File: config.mk
export PLATFORM = ihp-sg13g2
export DESIGN_NAME = rr_arb_n_pipe
export DESIGN_NICKNAME = d
export VERILOG_FILES = /design/src/rtl/rr_arb_n_pipe.sv
export SDC_FILE = /design/constraint.sdc
export NUM_CORES = 1
export LEC_CHECK = 0
export BUFFER_PORTS_ARGS = -buffer_cell sg13g2_buf_2
export CORE_ASPECT_RATIO = 1.4
export CORE_UTILIZATION = 61
export CTS_CLUSTER_DIAMETER = 150
export CTS_CLUSTER_SIZE = 5
export DETAILED_ROUTE_END_ITERATION = 8
export PLACE_DENSITY_LB_ADDON = 0.25
export SETUP_SLACK_MARGIN = 0.1
export SLEW_MARGIN = 20
export SYNTH_ARGS = -nofsm -noshare
export SYNTH_HDL_FRONTEND = slang
export SYNTH_SLANG_ARGS = --single-unit
export TNS_END_PERCENT = 5
File: constraint.sdc
create_clock -name clk -period 2.2 [get_ports clk]
set_input_delay 0.11 -clock clk [delete_from_list [all_inputs] [get_ports clk]]
set_output_delay 0.11 -clock clk [all_outputs]
set_load 0.01 [all_outputs]
File: src/rtl/rr_arb_n_pipe.sv
// N-way round-robin arbiter with a registered grant stage, valid/ready back-pressure
// and bounded back-to-back bursts for requesters that assert lock.
module rr_arb_n_pipe #(
    parameter int unsigned N         = 8,
    parameter int unsigned MAX_BURST = 4,
    localparam int unsigned PTR_W    = (N > 1) ? $clog2(N) : 1
) (
    input  logic             clk,
    input  logic             rst_n,
    input  logic [N-1:0]     req,
    input  logic [N-1:0]     lock,
    output logic             gnt_valid,
    input  logic             gnt_ready,
    output logic [N-1:0]     grant_r,
    output logic [PTR_W-1:0] grant_id
);

    localparam int unsigned CNT_W = (MAX_BURST > 1) ? $clog2(MAX_BURST) : 1;

    logic             r_valid;
    logic [N-1:0]     r_grant;
    logic [PTR_W-1:0] r_id;
    logic [PTR_W-1:0] r_ptr;
    logic [CNT_W-1:0] r_cnt;
    logic [PTR_W-1:0] r_last;

    logic [PTR_W:0]   w_idx;
    logic [PTR_W-1:0] w_winner;
    logic [PTR_W-1:0] w_next_ptr;
    logic [N-1:0]     w_onehot;
    logic [CNT_W-1:0] w_eff_cnt;
    logic             w_no_req;
    logic             w_load_en;
    logic             w_lock_cont;

    // Walk from the farthest offset back to ptr so the nearest requester wins last.
    always_comb begin
        w_winner = '0;
        w_idx    = '0;
        for (int i = N - 1; i >= 0; i--) begin
            w_idx = {1'b0, r_ptr} + (PTR_W + 1)'(i);
            if (w_idx >= (PTR_W + 1)'(N)) begin
                w_idx = w_idx - (PTR_W + 1)'(N);
            end
            if (req[w_idx[PTR_W-1:0]]) begin
                w_winner = w_idx[PTR_W-1:0];
            end
        end
    end

    always_comb begin
        w_onehot           = '0;
        w_onehot[w_winner] = 1'b1;
    end

    assign w_no_req    = ~|req;
    assign w_load_en   = !r_valid || gnt_ready;
    assign w_next_ptr  = (w_winner == PTR_W'(N - 1)) ? '0 : w_winner + 1'b1;
    // A change of winner starts a fresh burst regardless of the stored count.
    assign w_eff_cnt   = (w_winner == r_last) ? r_cnt : '0;
    assign w_lock_cont = lock[w_winner] && (w_eff_cnt < CNT_W'(MAX_BURST - 1));

    always_ff @(posedge clk) begin
        if (!rst_n) begin
            r_valid <= 1'b0;
            r_grant <= '0;
            r_id    <= '0;
            r_ptr   <= '0;
            r_cnt   <= '0;
            r_last  <= '0;
        end else if (w_load_en) begin
            if (w_no_req) begin
                r_valid <= 1'b0;
                r_grant <= '0;
                r_id    <= '0;
            end else begin
                r_valid <= 1'b1;
                r_grant <= w_onehot;
                r_id    <= w_winner;
                r_last  <= w_winner;
                if (w_lock_cont) begin
                    r_ptr <= w_winner;
                    r_cnt <= w_eff_cnt + 1'b1;
                end else begin
                    r_ptr <= w_next_ptr;
                    r_cnt <= '0;
                end
            end
        end
    end

    assign gnt_valid = r_valid;
    assign grant_r   = r_grant;
    assign grant_id  = r_id;

endmodule

## Word-level counts from Yosys, hierarchy flattened

Index checks and enable logic that the tools add are counted.

- Register bits after elaboration: 20
- Input bits: 19
- Output and inout port bits: 12
- Word-level logic and storage cells: 93

- Add/subtract/negate cells: 17
- Magnitude comparators: 19
- Eq/ne operators: 2
- Multiplexer cells: 43
- Reductions and logical operators: 6

Operators by type and width:

| operator | number |
|---|---|
| 3-bit two-way mux | 19 |
| 3-bit by 4-bit less-than comparator with 1-bit output (second input constant) | 9 |
| 4-bit greater-or-equal comparator (second input constant) | 7 |
| 1-bit binary-select mux with 3-bit select | 9 |
| 3-bit by 1-bit subtractor with 3-bit output (second input constant) | 8 |
| 3-bit by 3-bit adder with 4-bit output (second input constant) | 4 |
| 1-bit two-way mux | 11 |
| 3-bit by 2-bit adder with 4-bit output (second input constant) | 2 |
| 8-bit two-way mux | 1 |
| 8-bit OR reduction | 1 |
| 3-bit by 1-bit adder with 4-bit output (second input constant) | 1 |
| 3-bit by 4-bit greater-or-equal comparator with 1-bit output (second input constant) | 1 |
| 2-bit two-way mux | 2 |
| 3-bit by 1-bit adder with 3-bit output (second input constant) | 1 |
| 1-bit demux with 3-bit select | 1 |
| 3-bit equality test | 1 |
| 3-bit equality test (second input constant) | 1 |
| 3-bit by 1-bit greater-or-equal comparator with 1-bit output (second input constant) | 1 |
| 2-bit by 1-bit adder with 2-bit output (second input constant) | 1 |
| 1-bit logical AND | 2 |
| 2-bit less-than comparator (second input constant) | 1 |
| 2-bit AND reduction | 1 |
| 1-bit zero test | 1 |
| 1-bit logical OR | 1 |

## Longest topological paths before layout

Gate-level depths: netlist of run 1.

- Depth after elaboration: 18
- Depth in mapped cells: 15
- Gate-level depth less buffers: 10

## Least setup slack after synthesis of run 1

Ideal clock, no wire load.

- Path kind: reg-to-reg
- From: register r_ptr[2]
- To: register r_ptr[2]
- Data arrival time: 1.826 ns
- Required time: 2.060 ns
- Slack: 0.234 ns
- Stages on the path, launching flop included: 13
- Path through: dfrbpq_1 buf_16 mux2_2 mux2_1 mux2_2 or3_1 or2_1 a22oi_1 buf_2 mux2_1 or2_1 mux2_1 a221oi_1

- Cells in the longest elaborated chain, start to end: 18

RTL lines:

| item | RTL line | RTL |
|---|---|---|
| start, declared | 23 | `logic [PTR_W-1:0] r_ptr;` |
| start signal, assigned | 82 | `r_ptr <= w_winner;` |
| start signal, assigned | 85 | `r_ptr <= w_next_ptr;` |
| 3-bit by 3-bit adder with 4-bit output | 41 | `w_idx = {1'b0, r_ptr} + (PTR_W + 1)'(i);` |
| 4-bit greater-or-equal comparator or 3-bit by 1-bit subtractor with 3-bit output (tied branches) | 42, 43 |  |
| 3-bit two-way mux | 42 | `if (w_idx >= (PTR_W + 1)'(N)) begin` |
| 1-bit binary-select mux with 3-bit select | 45 | `if (req[w_idx[PTR_W-1:0]]) begin` |
| 1-bit two-way mux (implied by the code) | 45 |  |
| 3-bit two-way mux (7 in series) | 45 |  |
| 3-bit two-way mux * | 45 |  |
| 3-bit equality test | 60 | `assign w_eff_cnt = (w_winner == r_last) ? r_cnt : '0;` |
| 2-bit two-way mux | 60 |  |
| 2-bit less-than comparator | 61 | `assign w_lock_cont = lock[w_winner] && (w_eff_cnt < CNT_W'(MAX_BURST - 1));` |
| 1-bit logical AND | 61 |  |
| 3-bit two-way mux * | 81 | `if (w_lock_cont) begin` |

Mark *: on every way between the ends. The rest lies on a longest branch, timed or not. The select of a mux whose other input is x is not followed.
A chain may end at the register's enable or synchronous reset.

## Final worst setup path of run 1

- From: register r_ptr[2]
- To: register r_cnt[1]

- Cells in the longest elaborated chain, start to end: 18

RTL lines:

| item | RTL line | RTL |
|---|---|---|
| 3-bit by 3-bit adder with 4-bit output | 41 |  |
| 4-bit greater-or-equal comparator or 3-bit by 1-bit subtractor with 3-bit output (tied branches) | 42, 43 |  |
| 3-bit two-way mux | 42 |  |
| 1-bit binary-select mux with 3-bit select | 45 |  |
| 1-bit two-way mux (implied by the code) | 45 |  |
| 3-bit two-way mux (7 in series) | 45 |  |
| 3-bit two-way mux * | 45 |  |
| 3-bit equality test | 60 |  |
| 2-bit two-way mux | 60 |  |
| 2-bit less-than comparator | 61 |  |
| 1-bit logical AND | 61 |  |
| 2-bit two-way mux * | 81 |  |
| end signal, assigned | 83 | `r_cnt <= w_eff_cnt + 1'b1;` |
| end, declared | 24 | `logic [CNT_W-1:0] r_cnt;` |

Marks and branches as above.

==> results.yml, run 1 <==
critical_path:
  crit_required_ns: 2.27
  r2r_slack_ns: 0.05
  r2r_start: "r_ptr[2]"
  rr_worst_depth: 12
  arrival_ns: 2.22
  crit_type: "reg2reg"
  crit-reg2reg-capture: "r_cnt[1]"
  cp_max_fo: 7
  endpoint_kind: "flop"
  max_stage_delay_ns: 0.23
  cp_cell_sequence: "buf_8 > mux2_1 > nor2b_1 > mux4_1 > or3_1 > or2_1 > a22oi_1 > buf_2 > mux2_1 > a22oi_1 > nand4_1 > nand3_1"
  slowest_stage: "dfrbpq_2"
  crit_path_start_kind: "flop"
global_route:
  grt_use_metal3_pct: 11.7
  grt_pass1_wl_um: 15600
  grt-busiest-layer: "Metal2"
  grt_pass1_vias: 2481
  gr-usage-all-layers_pct: 9.72
  antenna_found_initial: 0
  grt_overflow: 0
  gr-usage-metal2_pct: 28.3
  grt_max_degree: 9
  use_metal4_pct: 1.02
die:
  dieArea_um2: 14200
  coreArea_um2: 6620
  rows: 25
  die-height_um: 134
  io_pins: 31
  fp.dieW_um: 106
  floorplan.initialDensity_pct: 64.5
  nWellTaps: 0
synthesis:
  synth_area_leaders: "dfrbpq_1, mux2_1, mux4_1, nor2_1, a22oi_1"
  yosys.area.top_type: "dfrbpq_1"
  postSynthCellCount: 317
  synth_seq_cells: 20
  yosys_warnings: 1
  synth_cell_types: 34
  syn_area_per_cell_um2: 13.5
  synth-compound-area-share_pct: 17.1
  synth_comb_area_leader: "simple AND/OR/NAND/NOR gates"
  synth_ff_type: "dfrbpq_1"
  synth-simple-area-share_pct: 30.7
  synth_xor_area_share_pct: 2.72
  yosysSeqAreaShare_pct: 22.9
  synth_top_area_share_pct: 22.9
  muxShareOfSynthArea_pct: 15.7
  netlist_area_um2: 4270
layout:
  final_util_pct: 75.0
  stdcell_count: 408
  drive_gt1_share_pct: 14.5
  insertedDiodeCount: 0
  nets: 429
  syn2layout_area_growth_pct: 16.1
power:
  ir_drop_mv: 10.2
  leakage_nw: 129
  p_seq_share_pct: 26.2
  p_switching_mw: 1.15
  intPower_mw: 1.66
  pwr-share-comb_pct: 68.1
  clock_power_share_pct: 5.7
  powerDensity_nw_per_um2: 565
  p_sw_share_pct: 41.0
min_path:
  hp-class: "in2reg"
  hold_start: "rst_n"
  min_to: "gnt_valid"
  hold_path_depth: 3
clocking:
  clk_pin_slew_ns: 0.04
  cts.sinks: 20
  root_buffer: "buf_4"
  clkLatencyLatePin_ns: 0.19
  cts_buffer_depth: 2
  ctsHtreeMaxLevel: 2
  cts_tree: "done"
  ctsHoldBuffers: 0
  cts_inserted_buffers: 5
route:
  dr.pass1.iters: 4
  detail_route.wl_per_cell_um: 23.9
  ant_nets: 0
  routed_wl_um: 9740
  first_iter_violations: 253
  route.detailed.drc: 0
  vias: 2673
  viasPerCell: 6.55
place:
  placed_cells: 387
  dp_hpwl_um: 7710
  dp_slack_ns: -0.0272
  gp_congestion: 0.519
  port_buffers: 30
sta:
  period_needed_ns: 2.15
  fin_skew_ns: 0.00310
  tightest_slew_ns: 0.333
  drv_fanout: 0
  rsz0062_at_grt: "yes"
  max_slew_margin_pct: 86.7
  postLayoutSetupSlackWorst_ns: 0.0494
  hold_violations: 0
  setup_viol: 0
  max_freq_mhz: 465
  slew_violations: 0
  hold_slack_ns: 0.0827
  post-route-period-util_pct: 97.8
run_status:
  outcome: "finished clean"
job:
  max_cap_violations: 0
power groups by stage:
stage	Combinational [mW]	Sequential, mW	Clock (mW)
2_1_floorplan	1.40	0.722	0
3_3_place_gp	1.68	0.727	0
3_5_place_dp	1.74	0.731	0
4_1_cts	1.84	0.732	0.168
5_1_grt	2.07	0.746	0.181
6_report	1.91	0.734	0.161
state kept, by name, summed over array words and instances (netlist names):
name / flops
r_ptr: 3
grant_r: 8
r_last: 3
r_cnt: 2
grant_id: 3
gnt_valid: 1
critical path, delay by kind of cell, from the launching register on:
| family | cells | cell delay [ns] |
|---|---|---|
| AND/OR/NAND/NOR | 5 | 0.64 |
| multiplexers | 3 | 0.57 |
| AO/OA/AOI/OAI | 2 | 0.33 |
| buffers and inverters | 2 | 0.26 |
| flip-flops | 1 | 0.23 |
worst max-delay path by stage:
stage                         from  endpoint  slack (ns)  cells past startpoint
after floorplan           r_ptr[2]  r_ptr[2]        0.23                     12
final                     r_ptr[2]  r_cnt[1]        0.05                     12
after global routing      r_ptr[1]  r_ptr[2]       -0.08                     13
after CTS                 r_ptr[2]  r_cnt[1]        0.10                     12
after global placement    r_ptr[1]  r_cnt[1]        0.05                     12
after detailed placement  r_ptr[1]  r_cnt[1]       -0.03                     12
cells in the mapped netlist, drive strengths merged (4+ instances only):
| library cell | count |
|---|---|
| a21o | 9 |
| a21oi | 18 |
| a221oi | 7 |
| a22oi | 19 |
| and2 | 13 |
| and4 | 4 |
| buf | 23 |
| dfrbpq | 20 |
| inv | 21 |
| mux2 | 22 |
| mux4 | 7 |
| nand2 | 24 |
| nand2b | 12 |
| nand3 | 10 |
| nand3b | 7 |
| nand4 | 11 |
| nor2 | 35 |
| nor2b | 10 |
| nor3 | 4 |
| o21ai | 16 |
| or2 | 7 |
| xnor2 | 5 |
metal layers:
metal   vias up  share of wire [%]  wire [um]
Metal1     1315                  -          -
Metal2     1184                 54       5300
Metal3      174                 34       3350
Metal5        -                  0          0
Metal4        0                 11       1090
cell usage in the layout (no fill, tap or decap), types with 3 or more instances in the layout:
cell type / n
buf_8: 4
a22oi_1: 19
xor2_1: 3
nor3_1: 4
nand2_1: 24
and2_1: 13
mux2_2: 3
nor2b_1: 10
buf_4: 8
nand3b_1: 7
or3_1: 3
a21o_1: 9
inv_1: 20
o21ai_1: 16
dfrbpq_1: 17
a221oi_1: 7
nor4_1: 3
mux4_1: 7
nand2b_1: 12
nand3_1: 10
nor2_1: 34
or2_1: 7
buf_2: 37
a21oi_1: 18
and4_1: 3
buf_1: 46
xnor2_1: 5
dfrbpq_2: 3
nand4_1: 11
mux2_1: 19
tiehi: 20
cell type report:
type | instances | area (um^2)
clock buffers | 5 | 72.6
flip-flops and latches | 20 | 985
tie cells | 20 | 145
multi-input cells | 252 | 2840
repair buffers | 90 | 807
inverters | 21 | 116
fillers | 338 | 1660
metrics by stage:
step	setup TNS [ns]	power, mW	cell area (um^2)
floorplan	0	2.13	4410
global placement	0	2.41	4700
detailed placement	-0.0468	2.47	4700
CTS	0	2.74	4920
global route	-0.270	3.00	4960
finish	0	2.80	4960
cell families after synthesis:
family,Yosys count
other,1
flip-flops,20
buffers and inverters,44
multiplexers,29
AO/OA/AOI/OAI,69
XOR/XNOR,8
AND/OR/NAND/NOR,146
repair_timing:
action / CTS / global route
gates resized for setup: 15 / 4
setup buffers: 12 / 4
endpoints found under the hold margin: 0 / 0
endpoints found under the setup margin: 7 / 12
pin swaps: 10 / 10
No activity file was read; power rests on OpenSTA's default activity.
==> run 2, diff against run 1 <==
- CAP_MARGIN: default -> 5
- CORE_UTILIZATION: 61 -> 66
- SKIP_LAST_GASP: default -> 1
- clock period: 2.2 -> 2.6 ns (I/O delays scaled with it)
==> run 2 against run 1 <==
Die area fell by 5.4%; non-clock buffer count is 28 lower; fmax is 7.5% lower; clock power fell by 14%; sequential cell count is the same; sequential power shrank 17%; critical path type unchanged; critical endpoint is now r_ptr[2].
==> results.yml, run 2 (synthesis gave the netlist of run 1 again) <==
run_status:
  outcome: "finished clean"
global_route:
  gr-usage-all-layers_pct: 9.30
  antenna_found_initial: 0
  grt_pass1_wl_um: 14400
  grt_max_degree: 9
  grt_pass1_vias: 2319
  grt_overflow: 0
die:
  die-height_um: 130
  nWellTaps: 0
  coreArea_um2: 6140
  floorplan.initialDensity_pct: 69.6
  io_pins: 31
  rows: 24
  dieArea_um2: 13400
  fp.dieW_um: 103
critical_path:
  crit_path_start_kind: "flop"
  crit_required_ns: 2.65
  crit-reg2reg-capture: "r_ptr[2]"
  max_stage_delay_ns: 0.24
  crit_type: "reg2reg"
  rr_worst_depth: 12
  arrival_ns: 2.38
  cp_max_fo: 7
  r2r_start: "r_ptr[2]"
  critPathMostFrequentCell: "a221oi_1"
  endpoint_kind: "flop"
  cp_cell_sequence: "buf_1 > buf_2 > nor2b_1 > a22oi_1 > a21oi_1 > nand3b_1 > and4_1 > a221oi_1 > xnor2_1 > nand4_1 > mux2_1 > a221oi_1"
  r2r_slack_ns: 0.27
  slowest_stage: "nand4_1"
sta:
  fin_setup_tns_ns: 0
  postLayoutSetupSlackWorst_ns: 0.274
  max_freq_mhz: 430
  post-route-period-util_pct: 89.5
  setup_viol: 0
  hold_violations: 0
  fin_skew_ns: 0.00524
  rsz0062_at_grt: "no"
  tightest_slew_ns: 0.360
  max_slew_margin_pct: 85.7
  drv_fanout: 0
  period_needed_ns: 2.33
  slew_violations: 0
layout:
  layout_commonest_cell: "nor2_1"
  fin_area_um2: 4670
  final_cell_mix: "nor2_1, buf_2, buf_1, nand2_1"
  nets: 401
  regArea_um2: 980
  n_fill_cell: 302
  syn2layout_area_growth_pct: 9.34
  largest_reg_flops: 8
  insertedDiodeCount: 0
  stdcell_count: 380
  drive_gt1_share_pct: 11.6
  multiInputGateArea_um2: 2830
route:
  vias: 2539
  first_iter_violations: 273
  detail_route.wl_per_cell_um: 23.7
  route.detailed.drc: 0
  viasPerCell: 6.68
  routed_wl_um: 9000
  dr.pass1.iters: 4
  ant_nets: 0
min_path:
  hold_path_depth: 5
  min_to: "r_cnt[1]"
  hold_start: "rst_n"
  hp-class: "in2reg"
place:
  dpl_cell_area_um2: 4570
  dp_slack_ns: 0.307
  dp_hpwl_um: 7450
  port_buffers: 30
  placed_cells: 374
  gp_congestion: 0.492
job:
  max_cap_violations: 0
clocking:
  clk_pin_slew_ns: 0.04
  cts_buffer_depth: 2
  root_buffer: "buf_4"
  ctsHoldBuffers: 0
  ctsHtreeMaxLevel: 2
  cts.sinks: 20
  cts_inserted_buffers: 5
  clkLatencyLatePin_ns: 0.19
  cts_tree: "done"
power:
  leakage_nw: 116
  powerDensity_nw_per_um2: 471
  ir_drop_mv: 6.19
## run 2: cell types whose count changed in the layout (fill, tap and decap cells not counted)
cell / change
dfrbpq_1: +3
buf_1: -19
and3_2: -1
buf_4: -3
buf_8: -3
nor2_1: +1
and4_1: +1
dfrbpq_2: -3
and3_1: +1
buf_2: -3
and4_2: -1
nor2_2: -1
## run 2: repair_timing
item / 4_1_cts / 5_1_grt
setup endpoints to repair: 0 / 1
gates resized for setup: 0 / 2
setup buffers: 0 / 1
## run 2: cell type report
cell class / count / share of cell area (%)
Multi-Input combinational cell: 252 / 60.6
Sequential cell: 20 / 21.0
Timing Repair Buffer: 62 / 11.3
Tie cell: 20 / 3.11
Inverter: 21 / 2.48
Clock buffer: 5 / 1.55
## run 2: how the worst max path moves through the flow
stage	from	endpoint	slack [ns]	depth (start not counted)
2_1_floorplan	r_ptr[2]	r_ptr[2]	0.63	12
3_5_place_dp	r_ptr[1]	r_ptr[2]	0.31	13
3_3_place_gp	r_ptr[1]	r_cnt[0]	0.33	12
6_report	r_ptr[2]	r_ptr[2]	0.27	12
5_1_grt	r_ptr[2]	r_ptr[2]	0.11	12
4_1_cts	r_ptr[2]	r_ptr[2]	0.27	13
## run 2: routing by layer
metal   up-vias  wire length (um)  track usage [%]
Metal1     1257                 -                -
Metal3      155              2910             10.5
Metal5        -                 7                0
Metal2     1123              5150             28.5
Metal4        4               932            0.640
## run 2: power breakdown
part,internal [mW],switching (mW),total (mW)
Clock,0.0707,0.0678,0.139
Combinational,0.668,0.786,1.45
Sequential,0.559,0.0505,0.610
Total,1.30,0.904,2.20
## run 2: critical path: cells and delay by family (launching register included)
family | cells | cell delay [ns]
muxes | 1 | 0.18
AOI/OAI and AO/OA | 4 | 0.73
DFF | 1 | 0.20
and+or+nand+nor | 4 | 0.60
buffers and inverters | 2 | 0.28
xor gates and xnor gates | 1 | 0.18
## run 2: stage by stage
stage | power (mW) | hold slack, ns | util, %
after floorplan | 1.80 | 0.297 | -
after global placement | 1.98 | 0.287 | 74.5
after detailed placement | 2.01 | 0.296 | 74.5
after CTS | 2.15 | 0.268 | 75.7
after global routing | 2.35 | 0.288 | 76.1
final | 2.20 | 0.268 | 76.1
==> run 3, diff against run 2 <==
- PLACE_DENSITY: default -> 0.89
- PLACE_DENSITY_LB_ADDON: 0.25 -> default
==> run 3 against run 2 <==
Fmax fell by 2.9%; sequential share of layout area fell by 0.15 points; power up 0.48%; register-to-register slack lost 0.07 ns; hold slack lost 0.12 ns; critical endpoint is now r_cnt[0]; non-clock buffer count is 7 higher; critical path type unchanged.
==> results.yml, run 3 (synthesis gave the netlist of run 1 again) <==
die:
  io_pins: 31
  dieArea_um2: 13400
  coreArea_um2: 6140
  rows: 24
  fp.dieW_um: 103
  floorplan.initialDensity_pct: 69.6
  die-height_um: 130
  nWellTaps: 0
clocking:
  cts_buffer_depth: 2
  cts_tree: "done"
  cts.sinks: 20
  clk_pin_slew_ns: 0.04
  cts_inserted_buffers: 5
  ctsHtreeMaxLevel: 2
  ctsHoldBuffers: 0
  clkLatencyLatePin_ns: 0.19
  root_buffer: "buf_4"
sta:
  fin_skew_ns: 0.00257
  period_needed_ns: 2.40
  rsz0062_at_grt: "no"
  tightest_slew_ns: 0.336
  hold_violations: 0
  post-route-period-util_pct: 92.1
  drv_fanout: 0
  fin_setup_tns_ns: 0
  hold_slack_ns: 0.152
  max_freq_mhz: 417
  setup_viol: 0
  slew_violations: 0
  max_slew_margin_pct: 86.6
min_path:
  hp-class: "in2reg"
route:
  viasPerCell: 6.72
  vias: 2600
  routed_wl_um: 9160
  route.detailed.drc: 0
  dr.pass1.iters: 4
  detail_route.wl_per_cell_um: 23.7
  first_iter_violations: 214
  ant_nets: 0
global_route:
  grt_max_degree: 9
  gr-usage-metal2_pct: 28.2
  grt_overflow: 0
  grt_pass1_wl_um: 14600
  grt-busiest-layer: "Metal2"
  use_metal4_pct: 0.605
  gr-usage-all-layers_pct: 9.48
  grt_pass1_vias: 2391
  grt_use_metal3_pct: 11.3
  antenna_found_initial: 0
critical_path:
  cp_max_fo: 7
  r2r_slack_ns: 0.20
  slowest_stage: "dfrbpq_1"
  crit_type: "reg2reg"
  cp_cell_sequence: "buf_2 > buf_1 > xor2_1 > nand2_1 > o21ai_1 > inv_1 > a221oi_1 > mux2_1 > mux4_1 > a22oi_1 > nand3_1 > o21ai_1"
  arrival_ns: 2.46
  max_stage_delay_ns: 0.25
  critPathMostFrequentCell: "o21ai_1"
  endpoint_kind: "flop"
  crit_required_ns: 2.66
  crit_path_start_kind: "flop"
power:
  clock_power_share_pct: 6.2
  leakage_nw: 114
  pwr-share-comb_pct: 66.0
  p_seq_share_pct: 27.8
  ir_drop_mv: 7.09
  powerDensity_nw_per_um2: 470
  p_sw_share_pct: 41.6
  intPower_mw: 1.29
  p_switching_mw: 0.921
  total_power_mw: 2.21
layout:
  fin_area_um2: 4710
  syn2layout_area_growth_pct: 10.1
  nets: 408
  regArea_um2: 980
  insertedDiodeCount: 0
  drive_gt1_share_pct: 11.4
  multiInputGateArea_um2: 2830
  largest_reg_flops: 8
  n_fill_cell: 280
  final_cell_mix: "nor2_1, buf_1, buf_2, nand2_1"
place:
  port_buffers: 30
  dp_hpwl_um: 7330
  gp_congestion: 0.620
  dpl_cell_area_um2: 4580
run_status:
  outcome: "finished clean"
job:
  max_cap_violations: 0
[run 3: power groups by stage]
stage	clock network [mW]	registers, mW	logic [mW]
global placement	0	0.617	1.37
CTS	0.139	0.616	1.41
finish	0.138	0.615	1.46
global route	0.151	0.625	1.59
floorplan	0	0.611	1.19
detailed placement	0	0.621	1.40
[run 3: final timing paths]
check | start | to | cells after the start
worst max-delay path | r_ptr[1] | r_cnt[0] | 12
worst min-delay path | rst_n | r_ptr[2] | 3
worst min register to register | grant_id[0] | grant_id[0] | 2
worst max register to register | r_ptr[1] | r_cnt[0] | 12
[run 3: cell type report]
| type | count | share of cell area (%) |
|---|---|---|
| Multi-Input combinational cell | 252 | 60.2 |
| Sequential cell | 20 | 20.8 |
| Timing Repair Buffer | 69 | 11.9 |
| Tie cell | 20 | 3.08 |
| Inverter | 21 | 2.47 |
| Clock buffer | 5 | 1.54 |
[run 3: repair_timing]
action                     CTS  global route
setup buffers                0             7
gates resized for setup      0             2
setup endpoints to repair    0             5
[run 3: stage by stage]
step / util (%) / setup WS, ns / std cells
CTS: 75.8 / 0.221 / 380
finish: 76.7 / 0.204 / 387
detailed placement: 74.6 / 0.247 / 375
global placement: 74.6 / 0.297 / 375
global route: 76.7 / 0.0700 / 387
floorplan: - / 0.634 / 336
[run 3: worst max-delay path, delay by kind of cell, from the launching register on]
family / cells / cell delay [ns]
and+or+nand+nor: 2 / 0.23
muxes: 2 / 0.43
xor gates and xnor gates: 1 / 0.23
AOI/OAI and AO/OA: 4 / 0.68
buffers and inverters: 3 / 0.43
DFF: 1 / 0.25
[run 3: routing by layer]
metal	part of all wire (%)	vias up	routed length (um)
Metal5	0	-	0
Metal4	9.8	0	899
Metal3	35	166	3180
Metal2	55	1165	5080
Metal1	-	1269	-
